===== src/rtl/dieu_khien_ena_pkg.sv =====
// Shared types and constants for the enable-rate controller.
//   level_t    : 2-bit committed/target rate level
//   LVL_*      : rate level codes (0=1 Hz .. 3=100 Hz)
//   state_t    : commit FSM encoding (IDLE=0, WAIT=1)
//   step_level : applies one up/down press to a level with silent saturation
package dieu_khien_ena_pkg;

  typedef logic [1:0] level_t;

  localparam level_t LVL_1HZ   = 2'd0;
  localparam level_t LVL_20HZ  = 2'd1;
  localparam level_t LVL_50HZ  = 2'd2;
  localparam level_t LVL_100HZ = 2'd3;

  typedef enum logic {
    IDLE = 1'b0,
    WAIT = 1'b1
  } state_t;

  // Simultaneous up and down cancel; saturation at either end is silent.
  function automatic level_t step_level(input level_t cur, input logic up, input logic dn);
    level_t nxt;
    nxt = cur;
    if (up && !dn && (cur != LVL_100HZ)) begin
      nxt = cur + 2'd1;
    end else if (dn && !up && (cur != LVL_1HZ)) begin
      nxt = cur - 2'd1;
    end
    return nxt;
  endfunction

endpackage


===== src/rtl/dieu_khien_ena_chong_doi.sv =====
// chong_doi: button conditioning for one raw push-button.
//   ckht   : system clock
//   rst_n  : synchronous active-low reset
//   ena_db : debounce sampling strobe
//   btn    : raw active-high button, asynchronous to ckht
//   press  : one-cycle pulse on each accepted 0->1 debounced transition
module chong_doi #(
  parameter int unsigned DB_SAMPLES = 4
) (
  input  logic ckht,
  input  logic rst_n,
  input  logic ena_db,
  input  logic btn,
  output logic press
);

  localparam logic [3:0] DB_MAX = 4'(DB_SAMPLES);

  logic       sync1;
  logic       sync2;
  logic       db_state;
  logic       db_prev;
  logic [3:0] cnt;

  always_ff @(posedge ckht) begin
    if (!rst_n) begin
      sync1    <= 1'b0;
      sync2    <= 1'b0;
      db_state <= 1'b0;
      db_prev  <= 1'b0;
      cnt      <= '0;
    end else begin
      sync1   <= btn;
      sync2   <= sync1;
      db_prev <= db_state;
      if (ena_db) begin
        // Counter only advances on consecutive samples that disagree with
        // the accepted level; any agreeing sample restarts the run.
        if (sync2 != db_state) begin
          if (cnt + 4'd1 == DB_MAX) begin
            db_state <= ~db_state;
            cnt      <= '0;
          end else begin
            cnt <= cnt + 4'd1;
          end
        end else begin
          cnt <= '0;
        end
      end
    end
  end

  assign press = db_state & ~db_prev;

endmodule


===== src/rtl/dieu_khien_ena.sv =====
// dieu_khien_ena: selects one of four divider enables, with the rate stepped
// by debounced up/down buttons and committed only on an active-rate tick.
//   ckht                         : system clock
//   rst_n                        : synchronous active-low reset
//   ena1hz/20hz/50hz/100hz       : one-cycle rate pulses from the divider
//   ena_db                       : debounce sampling strobe
//   btn_up, btn_dn               : raw active-high buttons
//   ena_out                      : selected enable, registered (1-cycle latency)
//   level                        : committed rate level
//   pending                      : a requested level awaits commit
module dieu_khien_ena
  import dieu_khien_ena_pkg::*;
#(
  parameter int unsigned DB_SAMPLES = 4,
  parameter level_t      LEVEL_RST  = LVL_1HZ
) (
  input  logic       ckht,
  input  logic       rst_n,
  input  logic       ena1hz,
  input  logic       ena20hz,
  input  logic       ena50hz,
  input  logic       ena100hz,
  input  logic       ena_db,
  input  logic       btn_up,
  input  logic       btn_dn,
  output logic       ena_out,
  output logic [1:0] level,
  output logic       pending
);

  logic   up_press;
  logic   dn_press;
  logic   tick;
  level_t target;
  level_t target_nxt;
  level_t level_nxt;
  state_t state;
  state_t state_nxt;

  chong_doi #(.DB_SAMPLES(DB_SAMPLES)) u_cd_up (
    .ckht   (ckht),
    .rst_n  (rst_n),
    .ena_db (ena_db),
    .btn    (btn_up),
    .press  (up_press)
  );

  chong_doi #(.DB_SAMPLES(DB_SAMPLES)) u_cd_dn (
    .ckht   (ckht),
    .rst_n  (rst_n),
    .ena_db (ena_db),
    .btn    (btn_dn),
    .press  (dn_press)
  );

  always_ff @(posedge ckht) begin
    if (!rst_n) begin
      state   <= IDLE;
      level   <= LEVEL_RST;
      target  <= LEVEL_RST;
      ena_out <= 1'b0;
    end else begin
      state   <= state_nxt;
      level   <= level_nxt;
      target  <= target_nxt;
      // Mux uses the pre-update level, so the committing old-rate tick is
      // still forwarded and no new-rate pulse from the commit cycle leaks.
      ena_out <= tick;
    end
  end

  always_comb begin
    tick       = 1'b0;
    level_nxt  = level;
    target_nxt = step_level(target, up_press, dn_press);
    state_nxt  = state;
    pending    = (state == WAIT);

    case (level)
      LVL_1HZ:   tick = ena1hz;
      LVL_20HZ:  tick = ena20hz;
      LVL_50HZ:  tick = ena50hz;
      LVL_100HZ: tick = ena100hz;
      default:   tick = 1'b0;
    endcase

    // Commit takes the target held before any same-cycle press; that press
    // then lands on the new target and the state is re-derived from the
    // post-commit pair, which covers IDLE->WAIT, WAIT->IDLE (cancel or
    // commit) and commit-then-re-enter-WAIT in one rule.
    if ((state == WAIT) && tick) begin
      level_nxt = target;
    end
    state_nxt = (target_nxt != level_nxt) ? WAIT : IDLE;
  end

endmodule


===== config.mk =====
export PLATFORM = ihp-sg13g2
export DESIGN_NAME = dieu_khien_ena
export DESIGN_NICKNAME = d
export VERILOG_FILES = /design/src/rtl/dieu_khien_ena_pkg.sv /design/src/rtl/dieu_khien_ena_chong_doi.sv /design/src/rtl/dieu_khien_ena.sv
export SDC_FILE = /design/constraint.sdc
export NUM_CORES = 1
export LEC_CHECK = 0
export BUFFER_PORTS_ARGS = -buffer_cell sg13g2_buf_2
export CELL_PAD_IN_SITES_DETAIL_PLACEMENT = 1
export CELL_PAD_IN_SITES_GLOBAL_PLACEMENT = 1
export CORE_MARGIN = 25
export CORE_UTILIZATION = 40
export DETAILED_ROUTE_END_ITERATION = 16
export PLACE_DENSITY_LB_ADDON = 0.15
export SLEW_MARGIN = 0
export SYNTH_ARGS = -nofsm -noshare
export SYNTH_HDL_FRONTEND = slang
export SYNTH_HIERARCHICAL = 1
export SYNTH_SLANG_ARGS = --single-unit

===== constraint.sdc =====
create_clock -name ckht -period 0.9 [get_ports ckht]
set_input_delay 0.18 -clock ckht [delete_from_list [all_inputs] [get_ports ckht]]
set_output_delay 0.18 -clock ckht [all_outputs]
set_load 0.05 [all_outputs]

# == Word level (Yosys, flattened, before mapping) ==
# Index checks and enable logic that the tools add are counted.
# word_totals
input_bits,9
output_inout_bits,4
elab_cells,53
ff_bits,22
# op_classes
reduce_logical,11
eq_ne,9
addsub,4
bitwise_logic,6
n_mux,9
# ops
cell,n
4-bit 2-to-1 mux,4
4-bit by 1-bit adder with 4-bit output (second input constant),2
4-bit by 3-bit == test with 1-bit output (second input constant),2
2-bit 2-to-1 mux,3
3-bit AND reduction,2
1-bit logical AND,5
2-bit == test (second input constant),2
1-bit NOT,4
1-bit one-hot mux with 4 select lines,1
2-bit by 1-bit adder with 2-bit output (second input constant),1
1-bit bitwise AND,2
2-bit by 1-bit == test with 1-bit output (second input constant),1
1-bit logical NOT,2
2-bit logical NOT,1
1-bit inequality test,2
2-bit inequality test,1
2-bit inequality test (second input constant),1
2-bit nonzero test,1
2-bit by 1-bit subtractor with 2-bit output (second input constant),1
1-bit 2-to-1 mux,1

# == Longest topological paths before layout ==
# Gate-level depths: netlist of run 1.
# depth
depth_word,9
ltp_mapped,6
ltp_nobuf,6

# == By module ==
# Netlist of run 1, hierarchy kept.
# by_module_without_submodules
module,instances,seq_area_each_um2,cells_per_inst,area_each_um2
chong_doi,2,391.9,41,709.4
dieu_khien_ena,1,293.9,44,671.3

# == Worst setup path after synthesis of run 1 ==
# OpenSTA, ideal clock, no wires.
# synth_path
path_type,register to register
startpoint,reg level[1]
endpoint,reg state (netlist: pending)
period_less_slack_ns,1.061
required_time_ns,0.777
path_stages_with_launch,6
slack_ns,-0.161
t_arrival_ns,0.937
setup_ns,0.123
n_path_buf,0
cell_sequence,dfrbpq_1 > mux2_2 > nand4_1 > nand3_1 > xnor2_1 > a21oi_1
# synth_between
elab_chain_cells,6
word_cells_on_any_way,9
classes_between,eq/ne (4); mux (3); reduce/logical (2)
# synth_lines
item,line_no,text
"start, declared",dieu_khien_ena.sv:27,"output logic [1:0] level,"
"start signal, assigned",dieu_khien_ena.sv:64,level <= level_nxt;
"2-bit == test, or another cell as far along",dieu_khien_ena.sv:79,case (level)
1-bit one-hot mux with 4 select lines,dieu_khien_ena.sv:79,
1-bit logical AND,dieu_khien_ena.sv:91,if ((state == WAIT) && tick) begin
2-bit 2-to-1 mux *,dieu_khien_ena.sv:91,
2-bit inequality test *,dieu_khien_ena.sv:94,state_nxt = (target_nxt != level_nxt) ? WAIT : IDLE;
1-bit 2-to-1 mux *,dieu_khien_ena.sv:94,
"end signal, assigned",dieu_khien_ena.sv:63,state <= state_nxt;
"end, declared",dieu_khien_ena.sv:37,state_t state;
# Every way passes the cells marked *; elsewhere a longest branch is shown, timed or not.
# A chain may end at the register's enable or synchronous reset.

# == Final worst setup path of run 1 ==
# layout_path
startpoint,reg u_cd_dn.db_state
endpoint,reg state (netlist: pending)
# layout_between
elab_chain_cells,7
word_cells_on_any_way,10
classes_between,eq/ne (1); mux (3); bitwise (1); reduce/logical (5)
# layout_lines
item,line_no,text
"start, declared",dieu_khien_ena_chong_doi.sv:21,logic db_state;
"start signal, assigned",dieu_khien_ena_chong_doi.sv:41,db_state <= ~db_state;
1-bit bitwise AND *,dieu_khien_ena_chong_doi.sv:53,assign press = db_state & ~db_prev;
named net dn_press,dieu_khien_ena.sv:32,logic dn_press;
1-bit logical AND / 1-bit logical NOT (equally long branches),"dieu_khien_ena_pkg.sv:26, dieu_khien_ena_pkg.sv:24",
1-bit logical AND (on tied branches),"dieu_khien_ena_pkg.sv:26, dieu_khien_ena_pkg.sv:24",
2-bit 2-to-1 mux / 1-bit logical AND (equally long branches),"dieu_khien_ena_pkg.sv:26, dieu_khien_ena_pkg.sv:24",
2-bit 2-to-1 mux *,dieu_khien_ena_pkg.sv:24,if (up && !dn && (cur != LVL_100HZ)) begin
2-bit inequality test *,dieu_khien_ena.sv:94,
1-bit 2-to-1 mux *,dieu_khien_ena.sv:94,
# The timed path passes the listed nets; every way through them passes the cells marked *.

==> impl_metrics.csv, run 1 <==
group,metric,value,unit
run_status,status,"complete, but fails checks",
run_status,failed_checks,"negative setup slack",
clock_network,clk_pin_slew,0.04,ns
floorplan,ioPinCount,13,
synthesis,synth.distinct_cells,24,
synthesis,ys_warn_count,5,
synthesis,synth_compound_area_share,6.684,%
critical_path,path_max_fanout,2,
global_route,grt_first_pass_wirelength,6112,um
clock_network,cts.sinks,22,
critical_path,critPathCaptureType,"flip-flop",
sta,setup_tns,-0.1066,ns
synthesis,synth_seq_area_share,51.56,%
placed_design,gp_congestion,0.4855,
clock_network,htreeDepth,2,
sta,fin_ws,-0.07219,ns
layout,design_area,0.002591,sq mm
sta,clock.fmax,1029,MHz
placed_design,place.detailed.hpwl,2851,um
layout,num_antenna_cells,0,
synthesis,synth-seq-cells,22,
synthesis,synthSimpleGateAreaFrac,27.78,%
sta,slew_headroom,91.97,%
layout,fin_util,53.24,%
layout,layout-drive-gt1-share,16.85,%
floorplan,core,0.004866,sq mm
drt,detail_route.vias_per_cell,5.179,
sta,hold_violations,0,
clock_network,cts_root_buf,"buf_4",
synthesis,synth.cell_area,0.002090,sq mm
synthesis,avgSynthCellArea,16.59,sq um
layout,instances_no_fill,184,
sta,rsz0062_at_grt,"true",
floorplan,initial_core_util,42.95,%
drt,vias,953,
power_and_ir_drop,vdd_drop_max,5316,uV
layout,final_nets,193,
floorplan,die_area,0.01495,sq mm
synthesis,synth_comb_area_leader,"simple AND/OR/NAND/NOR gates",
floorplan,tap_cells,0,
sta,period_share,108.0,%
floorplan,num_rows,18,
global_route,grt_pass1_vias,987,
critical_path,arrival,1.05,ns
worst_hold_path,hold_path.class,"in2reg",
critical_path,required,0.98,ns
floorplan,fp.dieH,122.3,um
sta,min_period,0.9722,ns
layout,syn2layout_area_growth,23.96,%
drt,wl_per_cell,20.26,um
global_route,antenna_found_initial,0,
power_and_ir_drop,powerDensity,716.3,mW/mm^2
sta,tightest_slew,0.2013,ns
sta,clock-skew-final,0.006882,ns
floorplan,fp.dieW,122.3,um
sta,drv_fanout,0,
clock_network,cts_tree,"done",
drt,antenna_left,0,
critical_path,worst_setup_path_start_kind,"flip-flop",
synthesis,synth_xor_area_share,4.167,%
drt,drt_pass1_iterations,4,
critical_path,path_class,"reg2reg",
drt,wirelength,3727,um
sta,finalMaxSlewViolations,0,
placed_design,dp_cells,170,
global_route,grt_max_degree,9,
global_route,overflow,0,
flow_run,drv_cap,0,
drt,drcViolationCount,0,
clock_network,cts_buffers,5,
placed_design,port_buffers,12,
power_and_ir_drop,p_leak,132.8,nW
synthesis,synth_mux_area_share,5.295,%
clock_network,clock_latency,0.19,ns
clock_network,clockBufferDepth,2,
synthesis,syn_inst,126,
sta,finalSetupViolCount,3,
placed_design,placed_area,0.002439,sq mm
drt,drt_iter0_drc,76,
global_route,grtUsageTotal,3.829,%
==> synthesized netlist by cell type <==
library cell	count	area, sq um
nand2_1	6	43.55
a221oi_1	1	14.52
a21o_1	2	25.40
nand3b_1	2	25.40
nor2b_2	1	12.70
or2_1	1	9.072
nand3_1	12	108.9
nor3_1	4	36.29
and2_1	10	90.72
nor2_1	6	43.55
tiehi	3	21.77
xor2_1	4	58.06
o21ai_1	6	54.43
buf_2	2	18.14
mux2_1	5	90.72
nand4_1	8	87.09
mux2_2	1	19.96
nand2b_1	2	18.14
a21oi_1	5	45.36
nand2b_2	1	14.52
inv_1	10	54.43
dfrbpq_1	22	1078
nor2b_1	10	90.72
xnor2_1	2	29.03
==> report_power, final <==
group          switching [W]  internal, W
logic              0.0000499    0.0000344
registers         0.00000457      0.00133
clock network       0.000224     0.000212
total               0.000278      0.00158
==> logic make-up after synthesis <==
| logic type | Yosys count |
|---|---|
| xor gates and xnor gates | 6 |
| and+or+nand+nor | 63 |
| buffers and inverters | 12 |
| AOI/OAI and AO/OA | 14 |
| DFF | 22 |
| muxes | 6 |
| other | 3 |
==> cells in the final DEF, fill, tap and decap left out <==
cell type and n:
and2_1 10, tiehi 22, or2_1 1, mux2_2 1, nor2b_1 8, xnor2_1 2
a21o_1 2, xor2_1 4, dfrbpq_1 20, a21oi_2 1, nor2b_2 3, o21ai_1 6
nand3b_1 2, nand2b_1 2, mux2_1 5, nor2_1 6, nor3_1 4, buf_4 5
nand3_1 12, a21oi_1 4, nand2b_2 1, nand2_1 5, nand4_1 8, a221oi_1 1
buf_1 17, dfrbpq_2 2, inv_1 12, nand2_2 1, buf_2 17
==> worst max-delay path: stages (launching register included) <==
cell	delay [ns]
dfrbpq_1	0.18
nor2b_2	0.12
nand2b_2	0.06
and2_1	0.08
a221oi_1	0.20
xnor2_1	0.14
a21oi_1	0.08
==> layer usage <==
layer   global-route usage [%]  routed length (um)
Metal2                   11.07                2227
Metal3                   4.991                1451
Metal4                       0                  48
Metal5                       0                   0
==> registers in the layout, indices dropped and copies added (netlist names), 2 cells and up <==
register,cells
target,2
u_cd_up/cnt,4
u_cd_dn/cnt,4
level,2
==> final cells by class <==
cell class                      instances  area [sq um]
Sequential cell                        22          1081
Inverter                               10         54.43
Clock buffer                            5         72.58
Clock inverter                          2         10.89
Timing Repair Buffer                   34         277.6
Fill cell                             354          2275
Tie cell                               22         159.7
Multi-Input combinational cell         89         934.4
==> final timing paths <==
| kind | startpoint | to | slack, ns | depth (start not counted) |
|---|---|---|---|---|
| setup / recovery | u_cd_dn/db_state$_SDFFE_PN0P_ | pending$_SDFF_PN0_ | -0.07 | 6 |
| hold / removal | btn_dn | u_cd_dn/sync1$_SDFF_PN0_ | 0.13 | 2 |
| setup reg to reg | u_cd_dn/db_state$_SDFFE_PN0P_ | pending$_SDFF_PN0_ | -0.07 | 6 |
| hold reg to reg | u_cd_up/sync1$_SDFF_PN0_ | u_cd_up/sync2$_SDFF_PN0_ | 0.26 | 1 |
==> stage by stage <==
step | hold WS (ns) | total power (W) | setup WS (ns)
floorplan | 0.2490 | 0.001397 | -0.04788
global placement | 0.2507 | 0.001428 | -0.02834
detailed placement | 0.2548 | 0.001431 | -0.06493
CTS | 0.1247 | 0.001880 | -0.06100
global route | 0.1205 | 0.001928 | -0.1321
finish | 0.1350 | 0.001856 | -0.07219
==> timing repair <==
action,in CTS,in global routing
hold buffers,0,0
endpoints found under the hold margin,0,0
setup endpoints to repair,4,6
resized for setup,1,3
setup buffers,4,3
pin swaps,5,6
(Power assumes the default switching activity.)
==> run 2: changes to the inputs <==
CELL_PAD_IN_SITES_DETAIL_PLACEMENT = 0   (was 1)
SKIP_LAST_GASP = 1   (was unset)
SLEW_MARGIN = 20   (was 0)
==> impl_metrics.csv, run 2 (synthesis gave the netlist of run 1 again) <==
group,metric,value,unit
run_status,status,"complete, but fails checks",
run_status,failed_checks,"negative setup slack",
floorplan,num_rows,18,
clock_network,cts_buffers,5,
floorplan,fp.dieH,122.3,um
layout,num_antenna_cells,0,
global_route,antenna_found_initial,0,
layout,layout_commonest_cell,"tiehi",
drt,antenna_left,0,
drt,drt_pass1_iterations,4,
critical_path,worst_setup_path_start_kind,"flip-flop",
drt,wirelength,3514,um
sta,finalMaxSlewViolations,0,
layout,syn2layout_area_growth,23.26,%
drt,wl_metal4,72,um
layout,final_nets,189,
power_and_ir_drop,seqPwrFrac,72.3,%
critical_path,arrival,1.03,ns
global_route,grt_max_degree,9,
floorplan,core,0.004866,sq mm
power_and_ir_drop,vdd_drop_max,5427,uV
sta,drv_fanout,0,
power_and_ir_drop,p_int,0.001576,W
layout,final_cell_mix,"tiehi, dfrbpq_1, buf_1, buf_2",
floorplan,fp.dieW,122.3,um
sta,rsz0062_at_grt,"true",
global_route,grt_pass1_vias,951,
power_and_ir_drop,p_sw,0.0002722,W
power_and_ir_drop,sw_frac_of_total,14.72,%
clock_network,clk_pin_slew,0.04,ns
clock_network,cts.sinks,22,
sta,min_period,0.9642,ns
critical_path,path_class,"reg2reg",
sta,tightest_slew,0.2050,ns
drt,drcViolationCount,0,
worst_hold_path,hold_path.class,"in2reg",
floorplan,ioPinCount,13,
clock_network,cts_root_buf,"buf_4",
drt,drt_iter0_drc,62,
drt,metal3_length,1405,um
critical_path,path_max_fanout,5,
drt,wl_per_cell,19.52,um
sta,clock.fmax,1037,MHz
sta,fin_ws,-0.06417,ns
placed_design,place.detailed.hpwl,2633,um
power_and_ir_drop,powerDensity,717.4,mW/mm^2
drt,drt-metal2-wl,2036,um
critical_path,critPathCaptureType,"flip-flop",
placed_design,dp_cells,170,
critical_path,required,0.97,ns
floorplan,initial_core_util,42.95,%
power_and_ir_drop,p_clk_share,23.3,%
sta,slew_headroom,91.82,%
sta,holdWs,0.1328,ns
sta,hold_violations,0,
drt,vias,950,
sta,clock-skew-final,0.003210,ns
layout,instances_no_fill,180,
placed_design,port_buffers,12,
layout,fill_cells,299,
layout,layout-drive-gt1-share,16.67,%
layout,reg_top3,"u_cd_dn/cnt x4, u_cd_up/cnt x4",
flow_run,drv_cap,0,
clock_network,cts_tree,"done",
clock_network,clock_latency,0.19,ns
clock_network,clockBufferDepth,2,
power_and_ir_drop,p_leak,148.8,nW
power_and_ir_drop,combPwrFrac,4.4,%
floorplan,die_area,0.01495,sq mm
clock_network,htreeDepth,2,
placed_design,place_ws,-0.08138,ns
sta,period_share,107.1,%
global_route,grtUsageTotal,3.556,%
global_route,overflow,0,
floorplan,tap_cells,0,
global_route,grt_first_pass_wirelength,5644,um
power_and_ir_drop,power,0.001848,W
placed_design,gp_congestion,0.4855,
drt,detail_route.vias_per_cell,5.278,
sta,finalSetupViolCount,2,
[run 2: final timing paths]
path	from	endpoint	slack, ns	cells past startpoint
worst max-delay path	level[1]$_SDFF_PN0_	pending$_SDFF_PN0_	-0.06	5
worst min-delay path	btn_dn	u_cd_dn/sync1$_SDFF_PN0_	0.13	2
worst max register to register	level[1]$_SDFF_PN0_	pending$_SDFF_PN0_	-0.06	5
worst min register to register	u_cd_up/sync1$_SDFF_PN0_	u_cd_up/sync2$_SDFF_PN0_	0.26	1
[run 2: final cells by class]
cell class	count	area, sq um	share of cell area, %
Clock buffer	5	72.58	2.817
Clock inverter	2	10.89	0.4225
Inverter	10	54.43	2.113
Multi-Input combinational cell	89	938.0	36.41
Sequential cell	22	1081	41.97
Tie cell	22	159.7	6.197
Timing Repair Buffer	30	259.5	10.07
[run 2: worst max-delay path: stages (launching register included)]
cell and delay (ns):
dfrbpq_2 0.22, mux2_2 0.20, nand4_1 0.06, nand3_1 0.16
xnor2_1 0.14, a21oi_1 0.06
[run 2: through the flow]
stage	utilization, %	area, sq um	TNS, ns
floorplan	-	2235	-0.04788
global placement	49.96	2431	-0.02834
detailed placement	50.11	2439	-0.09920
CTS	52.13	2537	-0.09258
global route	52.95	2576	-0.2632
finish	52.95	2576	-0.08727
[run 2: layer usage]
| layer | track usage, % | part of all wire [%] | up-vias |
|---|---|---|---|
| Metal1 | - | - | 528 |
| Metal2 | 9.524 | 58 | 404 |
| Metal3 | 5.214 | 40 | 18 |
| Metal4 | 0 | 2.0 | 0 |
| Metal5 | 0 | 0 | - |
[run 2: what timing repair did]
item	CTS	global route
gates cloned	0	0
setup buffers	1	5
resized for setup	2	4
hold buffers	0	0
pin swaps	4	10
endpoints found under the setup margin	3	10
[run 2: power groups by stage]
stage                     clock [W]  sequential, W  combinational, W
after floorplan                   0        0.00136         0.0000409
after global placement            0        0.00135         0.0000747
after detailed placement          0        0.00135         0.0000770
after CTS                  0.000457        0.00134         0.0000773
after global routing       0.000502        0.00133         0.0000916
final                      0.000430        0.00134         0.0000816
==> run 3: changes to the inputs <==
HOLD_SLACK_MARGIN = 0.05   (was unset)
SKIP_CTS_REPAIR_TIMING = 1   (was unset)
==> impl_metrics.csv, run 3 (synthesis gave the netlist of run 1 again) <==
group,metric,value,unit
run_status,status,"complete, but fails checks",
run_status,failed_checks,"negative setup slack",
clock_network,cts.sinks,22,
drt,drt_iter0_drc,64,
sta,drv_fanout,0,
layout,final_cell_mix,"tiehi, dfrbpq_1, buf_1, buf_2",
layout,syn2layout_area_growth,23.26,%
drt,drcViolationCount,0,
global_route,grtUsagemetal4,0,%
sta,period_share,107.5,%
global_route,grt.busiest_layer,"Metal2",
drt,wl_per_cell,19.06,um
layout,layout_commonest_cell,"tiehi",
sta,hold_violations,0,
critical_path,slowest_delay,0.19,ns
drt,vias,938,
placed_design,place_ws,-0.08138,ns
placed_design,port_buffers,12,
global_route,grtUsageTotal,3.549,%
critical_path,required,0.97,ns
global_route,use_metal3,5.189,%
drt,wirelength,3469,um
sta,slew_headroom,91.92,%
floorplan,fp.dieW,122.3,um
global_route,overflow,0,
sta,finalMaxSlewViolations,0,
layout,layout-drive-gt1-share,16.48,%
clock_network,cts_buffers,5,
clock_network,clock_latency,0.19,ns
global_route,grt_pass1_vias,943,
critical_path,cpMostUsedCell,"nor2b_2",
critical_path,path_class,"reg2reg",
flow_run,drv_cap,0,
clock_network,clockBufferDepth,2,
layout,final_nets,191,
global_route,metal2_usage,9.524,%
sta,tightest_slew,0.2027,ns
sta,clock.fmax,1033,MHz
power_and_ir_drop,p_leak,148.8,nW
floorplan,core,0.004866,sq mm
worst_hold_path,hold_path.class,"in2reg",
critical_path,path_cells,"nor2b_2 > nor2b_2 > nand2_2 > a221oi_1 > xnor2_1 > a21oi_1",
placed_design,place.detailed.hpwl,2633,um
floorplan,initial_core_util,42.95,%
sta,rsz0062_at_grt,"true",
floorplan,tap_cells,0,
critical_path,arrival,1.04,ns
floorplan,ioPinCount,13,
drt,drt_pass1_iterations,4,
critical_path,worst_setup_path_start_kind,"flip-flop",
global_route,grt_first_pass_wirelength,5644,um
global_route,grt_max_degree,9,
floorplan,num_rows,18,
sta,holdWs,0.1322,ns
critical_path,slowest_stage,"a221oi_1",
drt,detail_route.vias_per_cell,5.154,
critical_path,critPathCaptureType,"flip-flop",
drt,antenna_left,0,
sta,fin_ws,-0.06771,ns
clock_network,clk_pin_slew,0.04,ns
global_route,antenna_found_initial,0,
critical_path,path_max_fanout,2,
clock_network,cts_root_buf,"buf_4",
floorplan,fp.dieH,122.3,um
placed_design,gp_congestion,0.4855,
layout,num_antenna_cells,0,
sta,clock-skew-final,0.003433,ns
layout,reg_top3,"u_cd_dn/cnt x4, u_cd_up/cnt x4",
floorplan,die_area,0.01495,sq mm
clock_network,cts_tree,"done",
power_and_ir_drop,powerDensity,718.1,mW/mm^2
sta,min_period,0.9677,ns
sta,finalSetupViolCount,2,
clock_network,htreeDepth,2,
power_and_ir_drop,vdd_drop_max,5466,uV
==> run 3: cell types whose count changed in the layout (fill, tap and decap cells not counted) <==
cell / change
buf_1: +2
buf_2: +1
buf_8: -1
==> run 3: area by class of cell <==
class                   instances  area, sq um
inverters                      10        54.43
tie cells                      22        159.7
clock buffers                   5        72.58
multi-input cells              89        938.0
clock inverters                 2        10.89
repair buffers                 32        259.5
fillers                       298         2290
flip-flops and latches         22         1081
==> run 3: stage by stage <==
stage / cells / area, sq um / utilization, % / total power [W] / TNS [ns]
global placement: 169 / 2431 / 49.96 / 0.001428 / -0.02834
floorplan: 145 / 2235 / - / 0.001397 / -0.04788
global route: 182 / 2576 / 52.95 / 0.001929 / -0.2413
finish: 182 / 2576 / 52.95 / 0.001850 / -0.07082
CTS: 177 / 2522 / 51.83 / 0.001870 / -0.1273
detailed placement: 170 / 2439 / 50.11 / 0.001430 / -0.09920
==> run 3: worst paths after layout <==
| kind | slack, ns | end | start | depth (start not counted) |
|---|---|---|---|---|
| max | -0.07 | pending$_SDFF_PN0_ | u_cd_up/db_state$_SDFFE_PN0P_ | 6 |
| min | 0.13 | u_cd_dn/sync1$_SDFF_PN0_ | btn_dn | 2 |
| max reg2reg | -0.07 | pending$_SDFF_PN0_ | u_cd_up/db_state$_SDFFE_PN0P_ | 6 |
| min reg2reg | 0.26 | u_cd_up/sync2$_SDFF_PN0_ | u_cd_up/sync1$_SDFF_PN0_ | 1 |
==> run 3: critical path: cells and delay by family (launching register included) <==
| family | cells | cell delay [ns] |
|---|---|---|
| xor+xnor | 1 | 0.14 |
| simple gates | 3 | 0.27 |
| flops | 1 | 0.18 |
| compound gates | 2 | 0.26 |
==> run 3: power breakdown <==
group | internal [W] | total (W) | switching [W]
combinational | 0.0000333 | 0.0000827 | 0.0000493
sequential | 0.00133 | 0.00134 | 0.00000465
clock | 0.000211 | 0.000431 | 0.000219
total | 0.00158 | 0.00185 | 0.000273
==> run 3: metal layers <==
layer / share of wire, % / up-vias / wire length (um)
Metal1: - / 532 / -
Metal2: 57 / 393 / 1980
Metal3: 40 / 13 / 1377
Metal4: 3.2 / 0 / 110
Metal5: 0 / - / 0
